<file path="src/rtl/oam_dma_pkg.sv">
// oam_dma_pkg: shared constants, state encoding and source-page mapping for the OAM DMA engine.
// Optional feature macro: DMA_ECHO_MAP_EN (source pages E0..FF fold onto the WRAM echo).
package oam_dma_pkg;

    localparam logic [15:0] REG_DMA  = 16'hFF46;
    localparam int          OAM_SIZE = 160;

    typedef enum logic [1:0] {IDLE, START, XFER} state_e;

    function automatic logic [7:0] src_page(input logic [7:0] hi);
`ifdef DMA_ECHO_MAP_EN
        return (hi >= 8'hE0) ? (hi & 8'hDF) : hi;
`else
        return hi;
`endif
    endfunction

endpackage

</file>
<file path="src/rtl/oam_dma_if.sv">
// oam_dma_if: CPU register port, source read bus and OAM write bus of the OAM DMA engine.
interface oam_dma_if;

    logic [15:0] cpu_addr;
    logic [7:0]  cpu_data_in;
    logic        cpu_write;
    logic [7:0]  reg_data;
    logic        reg_data_active;
    logic        busy;
    logic [15:0] dma_addr;
    logic        dma_read;
    logic [7:0]  dma_data_in;
    logic [7:0]  oam_addr;
    logic [7:0]  oam_data;
    logic        oam_write;

    modport master (
        input  cpu_addr, cpu_data_in, cpu_write, dma_data_in,
        output reg_data, reg_data_active, busy, dma_addr, dma_read, oam_addr, oam_data, oam_write
    );

    modport slave (
        output cpu_addr, cpu_data_in, cpu_write, dma_data_in,
        input  reg_data, reg_data_active, busy, dma_addr, dma_read, oam_addr, oam_data, oam_write
    );

endinterface

</file>
<file path="src/rtl/oam_dma.sv">
// oam_dma: copies a LENGTH-byte source page into OAM after a write to the DMA register.
// Optional feature macro: DMA_ECHO_MAP_EN (handled in oam_dma_pkg::src_page).
module oam_dma
    import oam_dma_pkg::*;
#(
    parameter logic [15:0] REG_ADDR        = REG_DMA,
    parameter int          LENGTH          = OAM_SIZE,
    parameter int          CYCLES_PER_BYTE = 4,
    parameter int          START_DELAY     = 4
) (
    input  logic       clk,
    input  logic       reset,
    oam_dma_if.master  bus
);

    state_e      state_q, state_d;
    logic [7:0]  reg_q, reg_d;
    logic [7:0]  idx_q, idx_d;
    logic [7:0]  cnt_q, cnt_d;
    logic [15:0] dma_addr_q, dma_addr_d;
    logic [7:0]  oam_addr_q, oam_addr_d;
    logic [7:0]  oam_data_q, oam_data_d;
    logic        trig, rd, wr;

    assign trig                = bus.cpu_write && bus.cpu_addr == REG_ADDR;
    assign bus.reg_data        = reg_q;
    assign bus.reg_data_active = bus.cpu_addr == REG_ADDR;
    assign bus.busy            = state_q != IDLE;
    assign bus.dma_read        = rd;
    assign bus.oam_write       = wr;
    assign bus.dma_addr        = dma_addr_d;
    assign bus.oam_addr        = oam_addr_d;
    assign bus.oam_data        = oam_data_d;

    // Next state: start delay, per-byte slot sequencing, and a trigger that overrides everything.
    always_comb begin
        state_d    = state_q;
        reg_d      = reg_q;
        idx_d      = idx_q;
        cnt_d      = cnt_q + 8'd1;
        rd         = 1'b0;
        wr         = 1'b0;
        case (state_q)
            START: if (cnt_q == 8'(START_DELAY - 1)) begin
                state_d = XFER;
                cnt_d   = '0;
            end
            XFER: begin
                rd = cnt_q == 8'd0;
                wr = cnt_q == 8'd1;
                if (cnt_q == 8'(CYCLES_PER_BYTE - 1)) begin
                    cnt_d   = '0;
                    idx_d   = idx_q + 8'd1;
                    state_d = (idx_q == 8'(LENGTH - 1)) ? IDLE : XFER;
                end
            end
            default: cnt_d = cnt_q;
        endcase
        if (trig) begin
            state_d = START;
            reg_d   = bus.cpu_data_in;
            idx_d   = '0;
            cnt_d   = '0;
        end
        dma_addr_d = rd ? {src_page(reg_q), idx_q} : dma_addr_q;
        oam_addr_d = wr ? idx_q : oam_addr_q;
        oam_data_d = wr ? bus.dma_data_in : oam_data_q;
    end

    // State and held bus values; reset aborts any transfer in flight.
    always_ff @(posedge clk) begin
        if (reset) begin
            state_q    <= IDLE;
            reg_q      <= 8'hFF;
            idx_q      <= '0;
            cnt_q      <= '0;
            dma_addr_q <= '0;
            oam_addr_q <= '0;
            oam_data_q <= '0;
        end else begin
            state_q    <= state_d;
            reg_q      <= reg_d;
            idx_q      <= idx_d;
            cnt_q      <= cnt_d;
            dma_addr_q <= dma_addr_d;
            oam_addr_q <= oam_addr_d;
            oam_data_q <= oam_data_d;
        end
    end

endmodule
</file>
<file path="src/flat_wrapper.sv">
// flat-port wrapper written by rule: the top's interface ports become plain ports
module oam_dma_flat import oam_dma_pkg::*;
#(
    parameter logic [15:0] REG_ADDR        = REG_DMA,
    parameter int          LENGTH          = OAM_SIZE,
    parameter int          CYCLES_PER_BYTE = 4,
    parameter int          START_DELAY     = 4
)
  (clk, reset, bus_cpu_addr, bus_cpu_data_in, bus_cpu_write, bus_dma_data_in, bus_reg_data, bus_reg_data_active, bus_busy, bus_dma_addr, bus_dma_read, bus_oam_addr, bus_oam_data, bus_oam_write);
  oam_dma_if bus_i ();
  input  logic clk;
  input  logic reset;
  input wire logic [$bits(bus_i.cpu_addr)-1:0] bus_cpu_addr;
  input wire logic [$bits(bus_i.cpu_data_in)-1:0] bus_cpu_data_in;
  input wire logic [$bits(bus_i.cpu_write)-1:0] bus_cpu_write;
  input wire logic [$bits(bus_i.dma_data_in)-1:0] bus_dma_data_in;
  output wire logic [$bits(bus_i.reg_data)-1:0] bus_reg_data;
  output wire logic [$bits(bus_i.reg_data_active)-1:0] bus_reg_data_active;
  output wire logic [$bits(bus_i.busy)-1:0] bus_busy;
  output wire logic [$bits(bus_i.dma_addr)-1:0] bus_dma_addr;
  output wire logic [$bits(bus_i.dma_read)-1:0] bus_dma_read;
  output wire logic [$bits(bus_i.oam_addr)-1:0] bus_oam_addr;
  output wire logic [$bits(bus_i.oam_data)-1:0] bus_oam_data;
  output wire logic [$bits(bus_i.oam_write)-1:0] bus_oam_write;
  assign bus_i.cpu_addr = bus_cpu_addr;
  assign bus_i.cpu_data_in = bus_cpu_data_in;
  assign bus_i.cpu_write = bus_cpu_write;
  assign bus_i.dma_data_in = bus_dma_data_in;
  assign bus_reg_data = bus_i.reg_data;
  assign bus_reg_data_active = bus_i.reg_data_active;
  assign bus_busy = bus_i.busy;
  assign bus_dma_addr = bus_i.dma_addr;
  assign bus_dma_read = bus_i.dma_read;
  assign bus_oam_addr = bus_i.oam_addr;
  assign bus_oam_data = bus_i.oam_data;
  assign bus_oam_write = bus_i.oam_write;
  oam_dma #(.REG_ADDR(REG_ADDR), .LENGTH(LENGTH), .CYCLES_PER_BYTE(CYCLES_PER_BYTE), .START_DELAY(START_DELAY)) u_core (.clk(clk), .reset(reset), .bus(bus_i));
endmodule
</file>
<file path="config.mk">
export PLATFORM = asap7
export DESIGN_NAME = oam_dma_flat
export DESIGN_NICKNAME = d
export VERILOG_FILES = /design/src/rtl/oam_dma_pkg.sv /design/src/rtl/oam_dma_if.sv /design/src/rtl/oam_dma.sv /design/src/flat_wrapper.sv
export SDC_FILE = /design/constraint.sdc
export NUM_CORES = 1
export LEC_CHECK = 0
export CAP_MARGIN = 30
export CORE_MARGIN = 1
export CORE_UTILIZATION = 57
export CORNER = WC
export CTS_CLUSTER_SIZE = 20
export DETAILED_ROUTE_END_ITERATION = 8
export DONT_BUFFER_PORTS = 1
export GPL_TIMING_DRIVEN = 0
export PLACE_DENSITY = 0.78
export SYNTH_ARGS = -nofsm -noshare
export SYNTH_HDL_FRONTEND = slang
export SYNTH_SLANG_ARGS = --single-unit
</file>
<file path="constraint.sdc">
# times in ps, capacitances in fF
create_clock -name clk -period 376 [get_ports clk]
set_input_delay 37.6 -clock clk [delete_from_list [all_inputs] [get_ports clk]]
set_output_delay 37.6 -clock clk [all_outputs]
set_load 0.5 [all_outputs]
</file>
==> results.sh, run 1 <==
export IMPL_drt_first_pass_iters=4
export IMPL_timing_max_transition_violations_final=0
export IMPL_clk_pin_slew_ps=51
export IMPL_synth_async_reset_ratio=0
export IMPL_dr_wl_m4_microns=116
export IMPL_overflow=0
export IMPL_critical_path_slowest_cell="DFFHQNx1_ASAP7_75t_R"
export IMPL_rows=33
export IMPL_cp_start_kind="flop"
export IMPL_cts_made_buffers=9
export IMPL_synth_fp_nets=391
export IMPL_slew_at_the_pin_with_the_worst_max_slew_slack_ps=152
export IMPL_setup_viol=69
export IMPL_via_count_of_the_first_global_routing_pass=3330
export IMPL_period_share=1.30
export IMPL_fp_dieArea_sq_um=122
export IMPL_io_buffers=0
export IMPL_grt_pass1_wl_mm=1.61
export IMPL_postSynthAreaPerCell_sq_um=0.131
export IMPL_synth_lib_cells_used_distinct=29
export IMPL_yosys_warnings=1
export IMPL_dr_total_vias=3585
export IMPL_grt_setup_unrepaired="true"
export IMPL_power_leakage_nw=941
export IMPL_mostFrequentLayoutCell="BUFx2_ASAP7_75t_R"
export IMPL_cts_root_buffer_cell="BUFx2_ASAP7_75t_R"
export IMPL_critPathLaunch="u_core.cnt_q[4]"
export IMPL_finalWorstPathRequiredPeriod_ps=490
export IMPL_final_cell_mix="BUFx2_ASAP7_75t_R (81), DFFHQNx1_ASAP7_75t_R (58), AOI21x1_ASAP7_75t_R (48), INVx1_ASAP7_75t_R (47), AOI211x1_ASAP7_75t_R (25)"
export IMPL_numClockSinks=58
export IMPL_routed_wire_length_per_instance_microns=2.18
export IMPL_fin_clk_skew_ps=8.72
export IMPL_cp_max_fo=6
export IMPL_drt_wl_total_mm=1.09
export IMPL_ir_worst_vdd_mv=2.89
export IMPL_violations="setup timing"
export IMPL_timing_max_slew_rel_slack=0.526
export IMPL_h_tree_levels=3
export IMPL_drive_gt1_frac=0.432
export IMPL_setup_ws_ps=-114
export IMPL_required_arrival_time_at_the_worst_endpoint_ps=338
export IMPL_dr_first_iter_drc_count=56
export IMPL_gp_congestion=0.572
export IMPL_cp_arrival_ps=452
export IMPL_layout_filler_cells=334
export IMPL_worst_hold_path_type="input pin to flop"
export IMPL_gr_usage_all_layers=0.103
export IMPL_die_h_microns=11.1
export IMPL_synth_cells=356
export IMPL_antennaDiodeCount=0
export IMPL_max_freq_ghz=2.04
export IMPL_finish_instance_area_sq_um=59.7
export IMPL_r2r_start="u_core.cnt_q[4]"
export IMPL_nNetsFinal=463
export IMPL_m2_wire_length_microns=378
export IMPL_maxCapViolations=0
export IMPL_area_of_the_core_sq_um=80.4
export IMPL_io_pin_count=79
export IMPL_synth_area_sq_um=46.8
export IMPL_setup_worst_path_end_class="primary output"
export IMPL_min_from="bus_dma_data_in[5]"
export IMPL_detailed_place_hpwl_microns=642
export IMPL_route_antenna_remaining_nets=0
export IMPL_floorplan_die_width_microns=11.1
export IMPL_ctsLongestPathBuffers=2
export IMPL_cellPowerDensity_nw_per_um2=5540
export IMPL_synth_seq_area_share=0.361
export IMPL_via_per_inst=7.18
export IMPL_dpl_cell_area_sq_um=49.0
export IMPL_floorplan_initialDensity=0.582
export IMPL_clk_latency_ps=94
export IMPL_drt_drc_violations_left=0
export IMPL_syn2layout_area_growth_pct=27.5
export IMPL_ys_ff_latch=58
export IMPL_amount_of_wire_on_m3_after_detailed_routing_microns=552
export IMPL_yosys_most_used_dff="DFFHQNx1_ASAP7_75t_R"
export IMPL_crit_path_cell_trace="AND4x2 -> AND5x2 -> BUFx6f -> AO21x1 -> OA21x2"
export IMPL_worst_setup_path_type="flop to primary output"
export IMPL_tritoncts="done"
export IMPL_hold_violations=0
export IMPL_critPathMaxStageDelay_ps=92
export IMPL_status="finished with violations"
export IMPL_grt_max_degree=12
export IMPL_setup_total_negative_slack_ps=-4612
==> through the flow <==
step	total power [mW]	worst slack (ps)	util	hold slack, ps	std cells
floorplan	0.154	-27.8	-	75.5	356
global placement	0.155	-50.4	0.610	84.0	422
detailed placement	0.155	-52.6	0.610	85.4	422
CTS	0.330	-102	0.716	8.49	488
global route	0.336	-129	0.743	0.834	499
finish	0.331	-114	0.743	10.5	499
==> power by group <==
part           switching (mW)  internal, mW  total (mW)  leakage (nW)
combinational         0.00522       0.00411      0.0101           732
sequential        0.000000192         0.142       0.143           152
clock                  0.0576         0.120       0.178          57.6
total                  0.0629         0.267       0.331           941
==> cell usage after synthesis (2+ instances only) <==
cell,count,area (sq um)
OA21x2_ASAP7_75t_R,8,0.816
AND5x1_ASAP7_75t_R,11,1.28
BUFx3_ASAP7_75t_R,10,0.875
NAND3x1_ASAP7_75t_R,2,0.321
AOI211x1_ASAP7_75t_R,25,4.37
AND4x1_ASAP7_75t_R,12,1.22
NAND2x1_ASAP7_75t_R,6,0.525
OA211x2_ASAP7_75t_R,14,1.63
AND3x1_ASAP7_75t_R,24,2.10
NOR3x1_ASAP7_75t_R,2,0.321
DFFHQNx1_ASAP7_75t_R,58,16.9
NAND2x2_ASAP7_75t_R,2,0.292
AND2x2_ASAP7_75t_R,11,0.962
AOI21x1_ASAP7_75t_R,48,5.60
BUFx2_ASAP7_75t_R,29,2.11
OR3x1_ASAP7_75t_R,3,0.262
AO21x1_ASAP7_75t_R,9,0.787
BUFx6f_ASAP7_75t_R,6,0.875
XNOR2x2_ASAP7_75t_R,5,0.802
NOR2x1_ASAP7_75t_R,8,0.700
INVx1_ASAP7_75t_R,49,2.14
OR4x1_ASAP7_75t_R,6,0.612
OAI21x1_ASAP7_75t_R,2,0.233
==> registers in the layout, summed over array words and instances (netlist names) <==
register	cells
u_core.bus.reg_data	8
u_core.oam_data_q	8
u_core.state_q	2
u_core.oam_addr_q	8
u_core.cnt_q	8
u_core.dma_addr_q	16
u_core.idx_q	8
==> path summary, 6_finish.rpt <==
check	end	slack, ps	cells after the start
min	u_core.oam_data_q[5]	11	3
max reg2reg	u_core.idx_q[4]	-58	8
min reg2reg	u_core.dma_addr_q[4]	90	1
max	bus_oam_data[2]	-114	5
==> per-layer routing <==
metal,up-vias,share of wire,global-route usage
M7,-,0,0
M6,0,0,0
M4,50,0.11,0.0460
M2,1921,0.35,0.213
M3,237,0.51,0.214
M1,1377,-,-
M5,0,0.037,0.0273
==> critical path, delay by kind of cell, from the launching register on <==
| kind | cells | cell delay, ps |
|---|---|---|
| AOI/OAI and AO/OA | 2 | 68 |
| buffers and inverters | 1 | 45 |
| DFF | 1 | 92 |
| and+or+nand+nor | 2 | 150 |
==> cell families (layout without fill, tap and decap cells) <==
family,Yosys count,in the layout,synth area share
flops,58,58,0.361
xor+xnor,6,6,0.0206
compound gates,107,107,0.292
buf+inv,94,170,0.128
simple gates,91,92,0.198
==> cell type report <==
type                    count  area, sq um  area share
clock buffers              15         2.81      0.0472
clock inverters             1       0.0729     0.00122
multi-input cells         205         26.1       0.438
inverters                  49         2.19      0.0366
well taps                  66         1.92      0.0323
plain buffers              38         3.72      0.0623
flip-flops and latches     58         16.9       0.283
repair buffers             67         5.93      0.0994
==> what timing repair did <==
| action | 4_1_cts | 5_1_grt |
|---|---|---|
| hold buffers | 20 | 5 |
| endpoints found under the hold margin | 21 | 5 |
| endpoints found under the setup margin | 73 | 72 |
| cloned | 7 | 1 |
| pin swaps | 6 | 9 |
| setup buffers | 25 | 11 |
| resized for setup | 52 | 31 |
(Power assumes the default switching activity.)
==> run 2: changes to the inputs <==
--- a/config.mk
+++ b/config.mk
@@ -9,6 +9,7 @@
 export CORE_MARGIN = 1
 export CORE_UTILIZATION = 57
 export CORNER = WC
+export CTS_BUF_LIST = BUFx16f_ASAP7_75t_R
 export CTS_CLUSTER_SIZE = 20
 export DETAILED_ROUTE_END_ITERATION = 8
 export DONT_BUFFER_PORTS = 1
==> constraint.sdc (replaced) <==
# times in ps, capacitances in fF
create_clock -name clk -period 376 [get_ports clk]
set_input_delay 18.8 -clock clk [delete_from_list [all_inputs] [get_ports clk]]
set_output_delay 18.8 -clock clk [all_outputs]
set_load 0.5 [all_outputs]
==> results.sh, run 2 (same netlist as run 1, synthesis figures left out) <==
export IMPL_floorplan_die_width_microns=11.1
export IMPL_final_cell_mix="DFFHQNx1_ASAP7_75t_R (57), BUFx2_ASAP7_75t_R (52), AOI21x1_ASAP7_75t_R (48), INVx1_ASAP7_75t_R (46), AOI211x1_ASAP7_75t_R (25)"
export IMPL_setup_worst_path_end_class="primary output"
export IMPL_syn2layout_area_growth_pct=25.0
export IMPL_r2r_setup_slack_ps=-32
export IMPL_placed_cells=422
export IMPL_h_tree_levels=3
export IMPL_r2r_end="u_core.dma_addr_q[7]"
export IMPL_dpl_cell_area_sq_um=48.9
export IMPL_cp_max_fo=6
export IMPL_cellPowerDensity_nw_per_um2=6830
export IMPL_ctsLongestPathBuffers=2
export IMPL_ir_worst_vdd_mv=3.77
export IMPL_r2r_worst_path_cells=6
export IMPL_worst_setup_path_type="flop to primary output"
export IMPL_area_of_the_core_sq_um=80.4
export IMPL_antennaDiodeCount=0
export IMPL_timing_max_transition_violations_final=0
export IMPL_drt_first_pass_iters=3
export IMPL_gp_congestion=0.568
export IMPL_final_util=0.728
export IMPL_dr_first_iter_drc_count=58
export IMPL_io_buffers=0
export IMPL_floorplan_initialDensity=0.582
export IMPL_clk_pin_slew_ps=15
export IMPL_dr_total_vias=3386
export IMPL_nNetsFinal=439
export IMPL_cp_start_kind="flop"
export IMPL_power_leakage_nw=923
export IMPL_routed_wire_length_per_instance_microns=2.21
export IMPL_min_delay_worst_endpoint="u_core.bus.reg_data[0]"
export IMPL_slew_at_the_pin_with_the_worst_max_slew_slack_ps=150
export IMPL_io_pin_count=79
export IMPL_period_share=1.15
export IMPL_maxCapViolations=0
export IMPL_grt_setup_unrepaired="true"
export IMPL_worst_hold_path_type="input pin to flop"
export IMPL_detailed_place_hpwl_microns=659
export IMPL_r2r_start="u_core.state_q[1]"
export IMPL_via_per_inst=7.13
export IMPL_via_count_of_the_first_global_routing_pass=3245
export IMPL_status="finished with violations"
export IMPL_route_antenna_remaining_nets=0
export IMPL_required_arrival_time_at_the_worst_endpoint_ps=357
export IMPL_tritoncts="done"
export IMPL_largest_register_ffs=16
export IMPL_drt_drc_violations_left=0
export IMPL_grt_pass1_wl_mm=1.62
export IMPL_finalWorstPathRequiredPeriod_ps=432
export IMPL_top_register="u_core.dma_addr_q"
export IMPL_finish_instance_area_sq_um=58.5
export IMPL_total_power_mw=0.400
export IMPL_drive_gt1_frac=0.403
export IMPL_grt_max_degree=12
export IMPL_fin_clk_skew_ps=4.58
export IMPL_drt_wl_total_mm=1.05
export IMPL_mostFrequentLayoutCell="DFFHQNx1_ASAP7_75t_R"
export IMPL_cts_made_buffers=9
export IMPL_rows=33
export IMPL_depth_of_the_worst_hold_timing_path=3
export IMPL_cts_root_buffer_cell="BUFx16f_ASAP7_75t_R"
export IMPL_max_freq_ghz=2.31
export IMPL_clk_latency_ps=65
export IMPL_timing_max_slew_rel_slack=0.533
export IMPL_die_h_microns=11.1
export IMPL_holdWs_ps=4.06
export IMPL_violations="setup timing"
export IMPL_numClockSinks=58
export IMPL_final_cells=475
export IMPL_setup_viol=53
export IMPL_setup_ws_ps=-56.4
export IMPL_cp_arrival_ps=414
export IMPL_hold_violations=0
export IMPL_layout_filler_cells=326
export IMPL_fp_dieArea_sq_um=122
export IMPL_min_from="bus_cpu_data_in[0]"
export IMPL_overflow=0
export IMPL_gr_usage_all_layers=0.105
-- run 2: report_power, final --
group / leakage [nW] / internal, mW / total [mW] / switching (mW)
Clock: 89.1 / 0.173 / 0.246 / 0.0729
Combinational: 682 / 0.00247 / 0.00784 / 0.00469
Sequential: 152 / 0.145 / 0.145 / 0.000000273
-- run 2: timing repair --
item / 4_1_cts / 5_1_grt
gates resized for setup: 64 / 17
cloned: 8 / 0
hold endpoints to repair: 11 / 1
setup endpoints to repair: 73 / 72
setup buffers: 18 / 15
pin swaps: 11 / 4
hold buffers: 8 / 1
-- run 2: layout make-up --
type	count	area, sq um	share of cell area
timing repair buffer	47	4.33	0.0740
clock inverter	4	0.292	0.00499
inverter	49	2.20	0.0376
multi-input combinational	205	25.6	0.439
clock buffer	12	3.85	0.0658
tap	66	1.92	0.0329
buffer	34	3.31	0.0566
sequential	58	16.9	0.289
-- run 2: worst max-delay path by stage --
stage | slack (ps) | end | start | cells past startpoint
2_1_floorplan | -28 | u_core.oam_data_q[6] | u_core.cnt_q[4] | 6
3_3_place_gp | -50 | u_core.oam_data_q[6] | u_core.cnt_q[4] | 6
3_5_place_dp | -52 | u_core.oam_data_q[3] | u_core.cnt_q[4] | 6
4_1_cts | -60 | bus_oam_data[3] | u_core.cnt_q[5] | 5
5_1_grt | -70 | bus_dma_addr[1] | u_core.state_q[1] | 5
6_report | -56 | bus_oam_data[3] | u_core.state_q[1] | 5
-- run 2: metrics by stage --
stage / setup TNS, ps / setup WS (ps)
6_report: -2039 / -56.4
5_1_grt: -2754 / -69.9
4_1_cts: -1857 / -60.2
3_5_place_dp: -1568 / -52.3
3_3_place_gp: -1444 / -50.1
2_1_floorplan: -220 / -27.8
-- run 2: critical path: stages, from the launching register on --
cell and delay [ps]:
DFFHQNx1_ASAP7_75t_R 102, INVx2_ASAP7_75t_R 41, AND5x2_ASAP7_75t_R 91, BUFx6f_ASAP7_75t_R 43, AO21x1_ASAP7_75t_R 35, OA21x2_ASAP7_75t_R 35
-- run 2: routing by layer --
layer  wire (microns)  global-route usage
M2                365               0.213
M7                  0                   0
M4                107              0.0430
M5                 40              0.0341
M3                536               0.222
M6                  0                   0
==> run 3: changes to the inputs <==
--- a/config.mk
+++ b/config.mk
@@ -5,7 +5,8 @@
 export SDC_FILE = /design/constraint.sdc
 export NUM_CORES = 1
 export LEC_CHECK = 0
-export CAP_MARGIN = 30
+export ABC_AREA = 1
+export CAP_MARGIN = 20
 export CORE_MARGIN = 1
 export CORE_UTILIZATION = 57
 export CORNER = WC
==> results.sh, run 3 <==
export IMPL_status="finished with violations"
export IMPL_violations="hold timing, setup timing"
export IMPL_ctsLongestPathBuffers=2
export IMPL_gp_congestion=0.534
export IMPL_holdWs_ps=-0.976
export IMPL_post_synth_top_count_cell="NAND2x1_ASAP7_75t_R"
export IMPL_detailed_place_hpwl_microns=661
export IMPL_die_h_microns=11.4
export IMPL_hold_violations=1
export IMPL_synth_async_reset_ratio=0
export IMPL_postSynthAreaPerCell_sq_um=0.128
export IMPL_area_of_the_core_sq_um=85.8
export IMPL_routed_wire_length_per_instance_microns=1.91
export IMPL_via_count_of_the_first_global_routing_pass=3556
export IMPL_drt_first_pass_iters=4
export IMPL_p_int_mw=0.281
export IMPL_power_leakage_nw=924
export IMPL_antennaDiodeCount=0
export IMPL_depth_of_the_worst_hold_timing_path=3
export IMPL_cp_arrival_ps=373
export IMPL_floorplan_initialDensity=0.586
export IMPL_clk_latency_ps=65
export IMPL_fp_dieArea_sq_um=130
export IMPL_dr_first_iter_drc_count=76
export IMPL_final_cell_mix="BUFx2_ASAP7_75t_R (75), NAND2x1_ASAP7_75t_R (62), DFFHQNx1_ASAP7_75t_R (58), AOI21x1_ASAP7_75t_R (54), INVx1_ASAP7_75t_R (38)"
export IMPL_ys_ff_latch=58
export IMPL_r2r_worst_path_cells=9
export IMPL_mostFrequentLayoutCell="BUFx2_ASAP7_75t_R"
export IMPL_synth_area_sq_um=50.2
export IMPL_drive_gt1_frac=0.342
export IMPL_worst_setup_path_type="flop to primary output"
export IMPL_synth_top_area_share=0.337
export IMPL_layout_filler_cells=366
export IMPL_finalWorstPathRequiredPeriod_ps=392
export IMPL_syn2layout_area_growth_pct=26.5
export IMPL_nNetsFinal=514
export IMPL_grt_pass1_wl_mm=1.60
export IMPL_ir_worst_vdd_mv=4.44
export IMPL_fin_clk_skew_ps=4.64
export IMPL_timing_max_slew_rel_slack=0.462
export IMPL_worst_hold_path_type="input pin to flop"
export IMPL_maxCapViolations=0
export IMPL_via_per_inst=6.62
export IMPL_setup_viol=35
export IMPL_grt_setup_unrepaired="true"
export IMPL_clk_pin_slew_ps=14
export IMPL_numClockSinks=58
export IMPL_p_clk_frac=0.554
export IMPL_total_power_mw=0.355
export IMPL_overflow=0
export IMPL_cp_start_kind="flop"
export IMPL_required_arrival_time_at_the_worst_endpoint_ps=357
export IMPL_route_antenna_remaining_nets=0
export IMPL_gr_usage_all_layers=0.0986
export IMPL_setup_ws_ps=-15.7
export IMPL_setup_worst_path_end_class="primary output"
export IMPL_power_switching_fraction=0.206
export IMPL_comb_power_share=0.036
export IMPL_multi_input_area_sq_um=30.3
export IMPL_period_share=1.04
export IMPL_yosys_warnings=1
export IMPL_cp_max_fo=5
export IMPL_largest_register_ffs=16
export IMPL_cellPowerDensity_nw_per_um2=5590
export IMPL_synth_cells=392
export IMPL_tritoncts="done"
export IMPL_drt_drc_violations_left=0
export IMPL_dr_total_vias=3646
export IMPL_floorplan_die_width_microns=11.4
export IMPL_yosys_most_used_dff="DFFHQNx1_ASAP7_75t_R"
export IMPL_grt_max_degree=11
export IMPL_seq_power_share=0.410
export IMPL_max_freq_ghz=2.55
export IMPL_p_switching_mw=0.0731
export IMPL_cts_root_buffer_cell="BUFx16f_ASAP7_75t_R"
export IMPL_cts_made_buffers=9
export IMPL_yosys_top_cells_area="DFFHQNx1_ASAP7_75t_R (34%), AOI21x1_ASAP7_75t_R (13%), NAND2x1_ASAP7_75t_R (11%)"
export IMPL_drt_wl_total_mm=1.05
export IMPL_ys_top_cells_by_count="NAND2x1_ASAP7_75t_R (64), DFFHQNx1_ASAP7_75t_R (58), AOI21x1_ASAP7_75t_R (54)"
export IMPL_final_util=0.741
export IMPL_slew_at_the_pin_with_the_worst_max_slew_slack_ps=172
export IMPL_yosysTopAreaCell="DFFHQNx1_ASAP7_75t_R"
export IMPL_io_buffers=0
export IMPL_rows=34
export IMPL_h_tree_levels=3
export IMPL_ff_latch_area_sq_um=16.9
export IMPL_top_register="u_core.dma_addr_q"
export IMPL_synth_lib_cells_used_distinct=27
export IMPL_io_pin_count=79
export IMPL_synth_seq_area_share=0.337
export IMPL_timing_max_transition_violations_final=0
export IMPL_synth_fp_nets=427
==> run 3: area by class of cell <==
class	instances	share of cell area
Tap cell	68	0.0312
Buffer	19	0.0429
Clock inverter	6	0.00551
Timing Repair Buffer	77	0.0978
Sequential cell	58	0.266
Clock buffer	9	0.0454
Multi-Input combinational cell	268	0.477
Inverter	46	0.0344
==> run 3: through the flow <==
| step | worst slack, ps | std cells | setup TNS [ps] | hold slack, ps | instance area, sq um |
|---|---|---|---|---|---|
| global route | -26.2 | 551 | -797 | 2.08 | 63.5 |
| floorplan | 0.665 | 392 | 0 | 27.8 | 50.3 |
| global placement | -27.0 | 460 | -786 | 28.2 | 52.2 |
| detailed placement | -33.0 | 460 | -1037 | 28.8 | 52.2 |
| finish | -15.7 | 551 | -375 | -0.976 | 63.5 |
| CTS | -15.9 | 539 | -348 | 0.288 | 61.1 |
==> run 3: critical path, stage by stage (launching register included) <==
cell and delay (ps):
DFFHQNx1_ASAP7_75t_R 83, INVx2_ASAP7_75t_R 23, NOR2x2_ASAP7_75t_R 21, NAND2x2_ASAP7_75t_R 21, NOR2x2_ASAP7_75t_R 28, INVx3_ASAP7_75t_R 22, BUFx3_ASAP7_75t_R 36, OR3x1_ASAP7_75t_R 52
NAND2x1_ASAP7_75t_R 20
==> run 3: final timing paths <==
path	end	slack, ps	startpoint
worst max-delay path	bus_oam_data[4]	-16	u_core.state_q[0]
worst min-delay path	u_core.bus.reg_data[5]	-1	bus_cpu_write
worst max register to register	u_core.dma_addr_q[4]	-5	u_core.state_q[0]
worst min register to register	u_core.oam_addr_q[0]	97	u_core.oam_addr_q[0]
==> run 3: logic make-up (layout without fill, tap and decap cells) <==
family / count (synthesis) / in the layout / synth area share
compound gates: 104 / 104 / 0.220
xor+xnor: 12 / 12 / 0.0383
buf+inv: 66 / 157 / 0.0810
flops: 58 / 58 / 0.337
simple gates: 152 / 152 / 0.324
==> run 3: metal layers <==
layer  track usage  vias up  wire length (microns)
M5          0.0238        0                     36
M3           0.208      221                    551
M4          0.0457       54                    101
M6               0        0                      0
M1               -     1432                      -
M2           0.201     1939                    364
M7               0        -                      0
==> run 3: power by group through the flow <==
| stage | Clock [mW] | Combinational (mW) | Sequential, mW |
|---|---|---|---|
| 4_1_cts | 0.197 | 0.0127 | 0.146 |
| 6_report | 0.197 | 0.0128 | 0.146 |
| 3_3_place_gp | 0 | 0.0101 | 0.149 |
| 3_5_place_dp | 0 | 0.0102 | 0.149 |
| 5_1_grt | 0.203 | 0.0134 | 0.145 |
| 2_1_floorplan | 0 | 0.00912 | 0.149 |
==> run 3: repair_timing <==
action                                  CTS  global route
setup buffers                            45            12
resized for setup                        27            20
hold endpoints to repair                  8             0
gates cloned                              3             1
endpoints found under the setup margin   68            48
hold buffers                             16             0
pin swaps                                24            15
